[src/rtl/dice_roll_engine.sv]
// Multi-die roller: rejection-samples the SIPO stream into 1..MAX_DICE uniform dice,
// accumulates the sum and optionally sends it as two 8N1 UART bytes (low byte first).
module dice_roll_engine #(
  parameter int RAND_W       = 7,
  parameter int MAX_DICE     = 8,
  parameter int SUM_W        = 10,
  parameter int UART_EN      = 1,
  parameter int CLKS_PER_BIT = 868
) (
  input  logic              i_clk,
  input  logic              i_reset,
  input  logic              i_roll,
  input  logic [3:0]        i_dieSelect,
  input  logic [3:0]        i_count,
  input  logic [RAND_W-1:0] i_randomData,
  input  logic              i_valid,
  output logic              o_req,
  output logic              o_busy,
  output logic              o_done,
  output logic              o_err,
  output logic [SUM_W-1:0]  o_sum,
  output logic [6:0]        o_lastDie,
  output logic [7:0]        o_rejects,
  output logic              o_tx
);

  typedef enum logic [2:0] {
    IDLE, COLLECT, DONE, TX_START, TX_DATA, TX_STOP
  } state_t;

  localparam int CNT_W = $clog2(CLKS_PER_BIT + 1);
  localparam logic [CNT_W-1:0] LAST_CLK = CNT_W'(CLKS_PER_BIT - 1);

  state_t           r_state, w_next;
  logic [6:0]       r_sides, r_mask, r_lastDie;
  logic [3:0]       r_remaining;
  logic [SUM_W-1:0] r_acc, r_sum;
  logic [7:0]       r_rejects, r_shift;
  logic             r_err, r_byteIdx;
  logic [2:0]       r_bitCnt;
  logic [CNT_W-1:0] r_clkCnt;

  logic [6:0]       w_sides, w_mask, w_m;
  logic             w_selValid, w_cntValid, w_start, w_accept, w_reject, w_final, w_tick, w_inTx;
  logic [SUM_W-1:0] w_accNext;
  logic [15:0]      w_sum16;

  // Masking to k=clog2(sides) bits keeps the rejection rate below one half.
  always_comb begin
    w_sides    = '0;
    w_mask     = '0;
    w_selValid = 1'b1;
    case (i_dieSelect)
      4'd0:    begin w_sides = 7'd2;   w_mask = 7'h01; end
      4'd1:    begin w_sides = 7'd4;   w_mask = 7'h03; end
      4'd2:    begin w_sides = 7'd6;   w_mask = 7'h07; end
      4'd3:    begin w_sides = 7'd8;   w_mask = 7'h07; end
      4'd4:    begin w_sides = 7'd10;  w_mask = 7'h0F; end
      4'd5:    begin w_sides = 7'd20;  w_mask = 7'h1F; end
      4'd6:    begin w_sides = 7'd100; w_mask = 7'h7F; end
      default: w_selValid = 1'b0;
    endcase
  end

  assign w_cntValid = (i_count != 4'd0) && (i_count <= 4'(MAX_DICE));
  assign w_start    = (r_state == IDLE) && i_roll && w_selValid && w_cntValid;
  assign w_m        = i_randomData[6:0] & r_mask;
  assign w_accept   = (r_state == COLLECT) && i_valid && (w_m < r_sides);
  assign w_reject   = (r_state == COLLECT) && i_valid && !(w_m < r_sides);
  assign w_final    = w_accept && (r_remaining == 4'd1);
  assign w_accNext  = r_acc + SUM_W'(w_m) + SUM_W'(1);
  assign w_sum16    = 16'(r_sum);
  assign w_tick     = (r_clkCnt == LAST_CLK);
  assign w_inTx     = (r_state == TX_START) || (r_state == TX_DATA) || (r_state == TX_STOP);

  always_comb begin
    w_next = r_state;
    o_req  = 1'b0;
    o_busy = 1'b1;
    o_done = 1'b0;
    o_tx   = 1'b1;
    case (r_state)
      IDLE: begin
        o_busy = 1'b0;
        if (w_start) w_next = COLLECT;
      end
      COLLECT: begin
        o_req = 1'b1;
        if (w_final) w_next = DONE;
      end
      DONE: begin
        o_done = 1'b1;
        w_next = (UART_EN != 0) ? TX_START : IDLE;
      end
      TX_START: begin
        o_tx = 1'b0;
        if (w_tick) w_next = TX_DATA;
      end
      TX_DATA: begin
        o_tx = r_shift[0];
        if (w_tick && (r_bitCnt == 3'd7)) w_next = TX_STOP;
      end
      TX_STOP: begin
        if (w_tick) w_next = r_byteIdx ? IDLE : TX_START;
      end
      default: w_next = IDLE;
    endcase
  end

  always_ff @(posedge i_clk) begin
    if (i_reset) begin
      r_state     <= IDLE;
      r_sides     <= '0;
      r_mask      <= '0;
      r_lastDie   <= '0;
      r_remaining <= '0;
      r_acc       <= '0;
      r_sum       <= '0;
      r_rejects   <= '0;
      r_shift     <= '0;
      r_err       <= 1'b0;
      r_byteIdx   <= 1'b0;
      r_bitCnt    <= '0;
      r_clkCnt    <= '0;
    end else begin
      r_state  <= w_next;
      r_err    <= (r_state == IDLE) && i_roll && !(w_selValid && w_cntValid);
      r_clkCnt <= (w_inTx && !w_tick) ? r_clkCnt + CNT_W'(1) : '0;
      case (r_state)
        IDLE: if (w_start) begin
          r_sides     <= w_sides;
          r_mask      <= w_mask;
          r_remaining <= i_count;
          r_acc       <= '0;
          r_rejects   <= '0;
        end
        COLLECT: begin
          // Sum is published on the final accept so it is valid alongside o_done.
          if (w_accept) begin
            r_acc       <= w_accNext;
            r_lastDie   <= w_m + 7'd1;
            r_remaining <= r_remaining - 4'd1;
            if (w_final) r_sum <= w_accNext;
          end
          if (w_reject && (r_rejects != 8'hFF)) r_rejects <= r_rejects + 8'd1;
        end
        DONE: begin
          r_byteIdx <= 1'b0;
          r_shift   <= w_sum16[7:0];
        end
        TX_START: if (w_tick) r_bitCnt <= '0;
        TX_DATA: if (w_tick) begin
          r_shift  <= r_shift >> 1;
          r_bitCnt <= r_bitCnt + 3'd1;
        end
        TX_STOP: if (w_tick) begin
          r_byteIdx <= 1'b1;
          r_shift   <= w_sum16[15:8];
        end
        default: ;
      endcase
    end
  end

  assign o_err     = r_err;
  assign o_sum     = r_sum;
  assign o_lastDie = r_lastDie;
  assign o_rejects = r_rejects;

endmodule

[config.mk]
export PLATFORM = asap7
export DESIGN_NAME = dice_roll_engine
export DESIGN_NICKNAME = d
export VERILOG_FILES = /design/src/rtl/dice_roll_engine.sv
export SDC_FILE = /design/constraint.sdc
export NUM_CORES = 1
export LEC_CHECK = 0
export BUFFER_PORTS_ARGS = -buffer_cell BUFx2_ASAP7_75t_R
export CORE_MARGIN = 1
export CORE_UTILIZATION = 50
export CORNER = WC
export CTS_BUF_LIST = BUFx4_ASAP7_75t_R
export CTS_CLUSTER_DIAMETER = 15
export CTS_CLUSTER_SIZE = 28
export DETAILED_ROUTE_END_ITERATION = 8
export GPL_TIMING_DRIVEN = 0
export PLACE_DENSITY = 0.72
export SLEW_MARGIN = 30
export SYNTH_ARGS = -nofsm -noshare
export SYNTH_HDL_FRONTEND = slang
export SYNTH_SLANG_ARGS = --single-unit
[constraint.sdc]
# times in ps, capacitances in fF
create_clock -name i_clk -period 690 [get_ports i_clk]
set_input_delay 103.5 -clock i_clk [delete_from_list [all_inputs] [get_ports i_clk]]
set_output_delay 103.5 -clock i_clk [all_outputs]
set_load 2 [all_outputs]
==> results_dict.tcl, run 1 <==
set metrics [dict create \
    wirelength_um 1250 \
    synth_seq_area_share_pct 33.7 \
    grt_pass1_vias 4384 \
    clk_pin_slew_ps 34 \
    syn_avg_cell_area_um2 0.123 \
    r2r_cells 11 \
    clock_skew_ps 7.52 \
    synth_top_area_share_pct 33.7 \
    n_antenna_cell 0 \
    clock-sinks 75 \
    wire_per_inst_um 1.87 \
    holdCritStartpoint "i_roll" \
    cp-end-kind "flop" \
    irDropWorstVdd_mv 1.54 \
    syn_inst 528 \
    hold_viol_final 0 \
    period_share_pct 80.7 \
    slew_viol_final 0 \
    timing.rr.end "o_sum[6]" \
    startpoint_type "flop" \
    clockBufferDepth 2 \
    leakage_nw 1020 \
    drt_pass1_iterations 4 \
    grt_first_pass_wirelength_um 2020 \
    worstHoldEndpoint "o_err" \
    yosysMostFrequentCell "DFFHQNx1" \
    place.gp.congestion 0.551 \
    drive_above_1_share_pct 40.2 \
    clk_latency_ps 95 \
    finalSetupViolCount 0 \
    synth.top_cells.by_area "DFFHQNx1 (34%), OA211x2 (5.9%), NAND2x1 (5.1%)" \
    via_count 4705 \
    ctsHoldBuffers 0 \
    io_buffer_count 47 \
    gr-total-overflow 0 \
    arrival_ps 648 \
    whs_ps 71.3 \
    postCtsSetupBuffers 0 \
    rows 41 \
    powerDensity_mw_per_mm2 3930 \
    fmax_mhz 1790 \
    r2r_start "r_mask[2]" \
    area_growth_pct 11.0 \
    synth_cell_types 40 \
    cts_root_buf "BUFx4" \
    cts_inserted_buffers 9 \
    async_flop_share_pct 0 \
    worstSetupPathType "flop to flop" \
    yosys_warnings 1 \
    crit_fanout 5 \
    status "completed" \
    rrSetupSlack_ps 133 \
    cts_resized 0 \
    final.setup.tns_ps 0 \
    cap_violations 0 \
    ys_ff_latch 75 \
    layout.nets 607 \
    hold_depth 3 \
    start_util_pct 51.7 \
    die_y_um 13.4 \
    dieArea_um2 179 \
    worstMarginPinSlew_ps 130 \
    fin_util_pct 57.4 \
    rsz0062_at_grt "false" \
    synth_top_area_cell "DFFHQNx1" \
    dieWidth_um 13.4 \
    ios 49 \
    core_area_um2 126 \
    cts_tree "done" \
    synth_nets 549 \
    fin_crit_ps 557 \
    synth_area_um2 64.9 \
    yosys_most_used_dff "DFFHQNx1" \
    ant_nets 0 \
    yosys-top-cells-count "DFFHQNx1 (75), INVx1 (62), BUFx2 (38), NAND2x1 (38)" \
    drc 0 \
    cp.required_ps 781 \
    p_total_mw 0.283 \
    viasPerCell 7.01 \
    drt_iter0_markers 110 \
    grtUsageTotal_pct 8.75 \
    hp-class "input port to flop" \
    timing.slew.headroom_pct 59.3 \
    cts_max_level 3 \
    dp_hpwl_um 959 \
    grt_max_degree 12 \
]
critical path, cell delays in order (launching register included):
cell and delay, ps:
DFFHQNx1 87, INVx1 28, NAND2x1 47, AO221x1 60, AND2x2 34, INVx1 17, FAx1 51, MAJx2 60
MAJx2 36, XNOR2x2 55, OA211x2 49, BUFx2 30
layout by cell type, fill, tap and decap left out, types with 4 or more instances in the layout:
master and instances:
BUFx2 85, DFFHQNx1 75, INVx1 62, NAND2x1 38, OR3x1 33, OA211x2 33, AND3x1 29, AND2x2 25
AO21x1 24, OA21x2 21, NOR2x1 21, OR2x2 16, AOI21x1 15, OR4x1 11, XNOR2x2 11, BUFx4 11
OAI21x1 10, AOI211x1 10, XOR2x2 8, AO32x1 5, BUFx6f 4, BUFx3 4, AO221x1 4, MAJx2 4
AND4x1 4
flip-flops by register name (all words and copies together), names as in the netlist:
register,count
o_lastDie,7
o_sum,10
r_shift,8
r_mask,5
r_acc,10
r_remaining,4
r_clkCnt,10
r_byteIdx,1
r_sides,5
o_err,1
r_state,3
o_rejects,8
r_bitCnt,3
how the worst max path moves through the flow:
stage,start,to,slack [ps],cells past startpoint
after detailed placement,i_randomData[1],r_acc[6],111,12
after CTS,r_mask[2],o_sum[6],130,11
final,r_mask[2],o_sum[6],133,11
after floorplan,i_randomData[1],r_acc[6],163,11
after global routing,r_mask[2],o_sum[6],113,11
after global placement,i_randomData[1],r_acc[6],115,12
area by class of cell:
type                       count  area, µm²
inverter                      65       2.93
clock buffer                  11       1.12
tap                           82       2.39
clock inverter                 3      0.219
sequential                    75       21.9
fill                         684       53.5
multi-input combinational    341       36.3
buffer                        47       3.82
timing repair buffer          47       3.43
report_power, final:
part / total, mW / switching (mW) / internal [mW]
Clock: 0.0576 / 0.0338 / 0.0237
Sequential: 0.125 / 0.00679 / 0.118
Combinational: 0.100 / 0.0544 / 0.0450
routing by layer:
layer,track usage [%],wire [µm]
M2,20.4,520
M3,16.8,597
M4,3.01,100
M5,2.65,34
M6,0,0
M7,0,0
cell families (layout without fill, tap and decap cells):
kind of cell | Yosys count | in the layout | synth area share, %
simple gates | 186 | 186 | 26.2
xor+xnor | 19 | 19 | 4.70
compound gates | 130 | 130 | 23.6
buf+inv | 112 | 173 | 10.4
fa+ha+maj | 6 | 6 | 1.44
flops | 75 | 75 | 33.7
metrics by stage:
step           cell area [µm²]  instances  worst slack (ps)
2_1_floorplan             64.9        528               163
3_3_place_gp              70.7        657               115
3_5_place_dp              70.7        657               111
4_1_cts                   72.0        671               130
5_1_grt                   72.0        671               113
6_report                  72.0        671               133
Note: power is estimated with default switching activity, not from simulation.
==> run 2, diff against run 1 <==
clock period = 520 ps   (was 690 ps; I/O delays follow)
==> results_dict.tcl, run 2 (synthesis gave the netlist of run 1 again) <==
set metrics [dict create \
    status "completed" \
    cp.required_ps 601 \
    cts_max_level 3 \
    slew_viol_final 0 \
    cts_inserted_buffers 9 \
    io_buffer_count 47 \
    area_growth_pct 12.6 \
    cts_root_buf "BUFx4" \
    irDropWorstVdd_mv 1.86 \
    drt_iter0_markers 109 \
    final.setup.tns_ps 0 \
    gr-total-overflow 0 \
    worstSetupPathType "flop to flop" \
    grt_pass1_vias 4472 \
    ios 49 \
    placed_cells 657 \
    ctsHoldBuffers 0 \
    num-fill-cells 701 \
    dieWidth_um 13.4 \
    cp-end-kind "flop" \
    pwr-share-seq_pct 43.7 \
    fin_cells 684 \
    power.switching_mw 0.131 \
    powerDensity_mw_per_mm2 5200 \
    rows 41 \
    combPwrFrac_pct 35.5 \
    rsz0062_at_grt "true" \
    clockBufferDepth 2 \
    finalSetupViolCount 0 \
    timing.rr.end "o_sum[4]" \
    startpoint_type "flop" \
    drive_above_1_share_pct 42.0 \
    grt_first_pass_wirelength_um 2050 \
    dp_hpwl_um 951 \
    wirelength_um 1250 \
    drc 0 \
    final_cell_mix "BUFx2 (95), DFFHQNx1 (75), INVx1 (60), NAND2x1 (37)" \
    period_share_pct 99.1 \
    worstMarginPinSlew_ps 128 \
    n_antenna_cell 0 \
    crit_fanout 3 \
    clock-sinks 75 \
    hold_viol_final 0 \
    leakage_nw 1040 \
    final_common_cell "BUFx2" \
    dieArea_um2 179 \
    grtUsageTotal_pct 8.81 \
    clkPwrFrac_pct 20.8 \
    via_count 4763 \
    rrSetupSlack_ps 5 \
    p_total_mw 0.380 \
    swShare_pct 34.6 \
    internal_power_mw 0.247 \
    cap_violations 0 \
    fin_util_pct 58.2 \
    cts_tree "done" \
    arrival_ps 596 \
    fmax_mhz 1940 \
    r2r_start "r_acc[0]" \
    cp-startpoint "r_acc[0]" \
    timing.slew.headroom_pct 60.0 \
    cp-endpoint "o_sum[4]" \
    viasPerCell 6.96 \
    clock_skew_ps 6.62 \
    grt_max_degree 14 \
    clk_latency_ps 95 \
    ant_nets 0 \
    core_area_um2 126 \
    die_y_um 13.4 \
    fin_crit_ps 515 \
    layout.nets 618 \
    clk_pin_slew_ps 38 \
    r2r_cells 10 \
    place.gp.congestion 0.553 \
    hp-class "input port to flop" \
    start_util_pct 51.7 \
    drt_pass1_iterations 4 \
    wire_per_inst_um 1.82 \
]
[run 2: power groups by stage]
| stage | combinational [mW] | clock, mW | sequential [mW] |
|---|---|---|---|
| floorplan | 0.110 | 0 | 0.171 |
| global placement | 0.131 | 0 | 0.172 |
| detailed placement | 0.132 | 0 | 0.172 |
| CTS | 0.134 | 0.0801 | 0.166 |
| global route | 0.142 | 0.0843 | 0.167 |
| finish | 0.135 | 0.0790 | 0.166 |
[run 2: timing repair]
item / in CTS / in global routing
gates resized for setup: 3 / 0
hold endpoints to repair: 0 / 0
pin swaps: 2 / 10
setup buffers: 6 / 6
endpoints found under the setup margin: 3 / 7
[run 2: layout make-up]
cell class	count	area, µm²	area share [%]
clock inverters	7	0.539	0.738
flip-flops and latches	75	21.9	29.9
repair buffers	59	4.32	5.91
clock buffers	9	0.919	1.26
multi-input cells	341	36.3	49.7
well taps	82	2.39	3.27
plain buffers	46	3.75	5.13
inverters	65	2.96	4.05
[run 2: how the worst min path moves through the flow]
stage	start	endpoint	slack, ps	depth (start not counted)
3_3_place_gp	r_shift[6]	r_shift[6]	85	1
4_1_cts	i_roll	o_err	40	3
6_report	i_roll	o_err	43	3
5_1_grt	i_roll	o_err	38	3
3_5_place_dp	r_shift[5]	r_shift[5]	85	1
2_1_floorplan	r_shift[3]	r_shift[3]	82	1
[run 2: per-layer routing]
metal	GRT usage, %	routed length (µm)
M3	16.9	591
M6	0	0
M2	20.2	509
M5	3.38	45
M4	2.72	101
M7	0	0
[run 2: through the flow]
step	cell area (µm²)	worst slack [ps]	hold WS [ps]
2_1_floorplan	64.9	2.11	81.7
3_3_place_gp	70.7	-29.6	85.1
5_1_grt	73.1	-5.32	37.6
6_report	73.1	4.66	43.3
4_1_cts	72.7	2.80	40.2
3_5_place_dp	70.7	-32.4	85.0
[run 2: worst max-delay path: stages, from the launching register on]
cell and delay [ps]:
DFFHQNx1 95, OA21x2 48, AO221x1 46, AND2x2 37, INVx2 14, FAx1 49, BUFx3 43, XNOR2x2 58
XNOR2x2 47, OA211x2 37, BUFx2 25
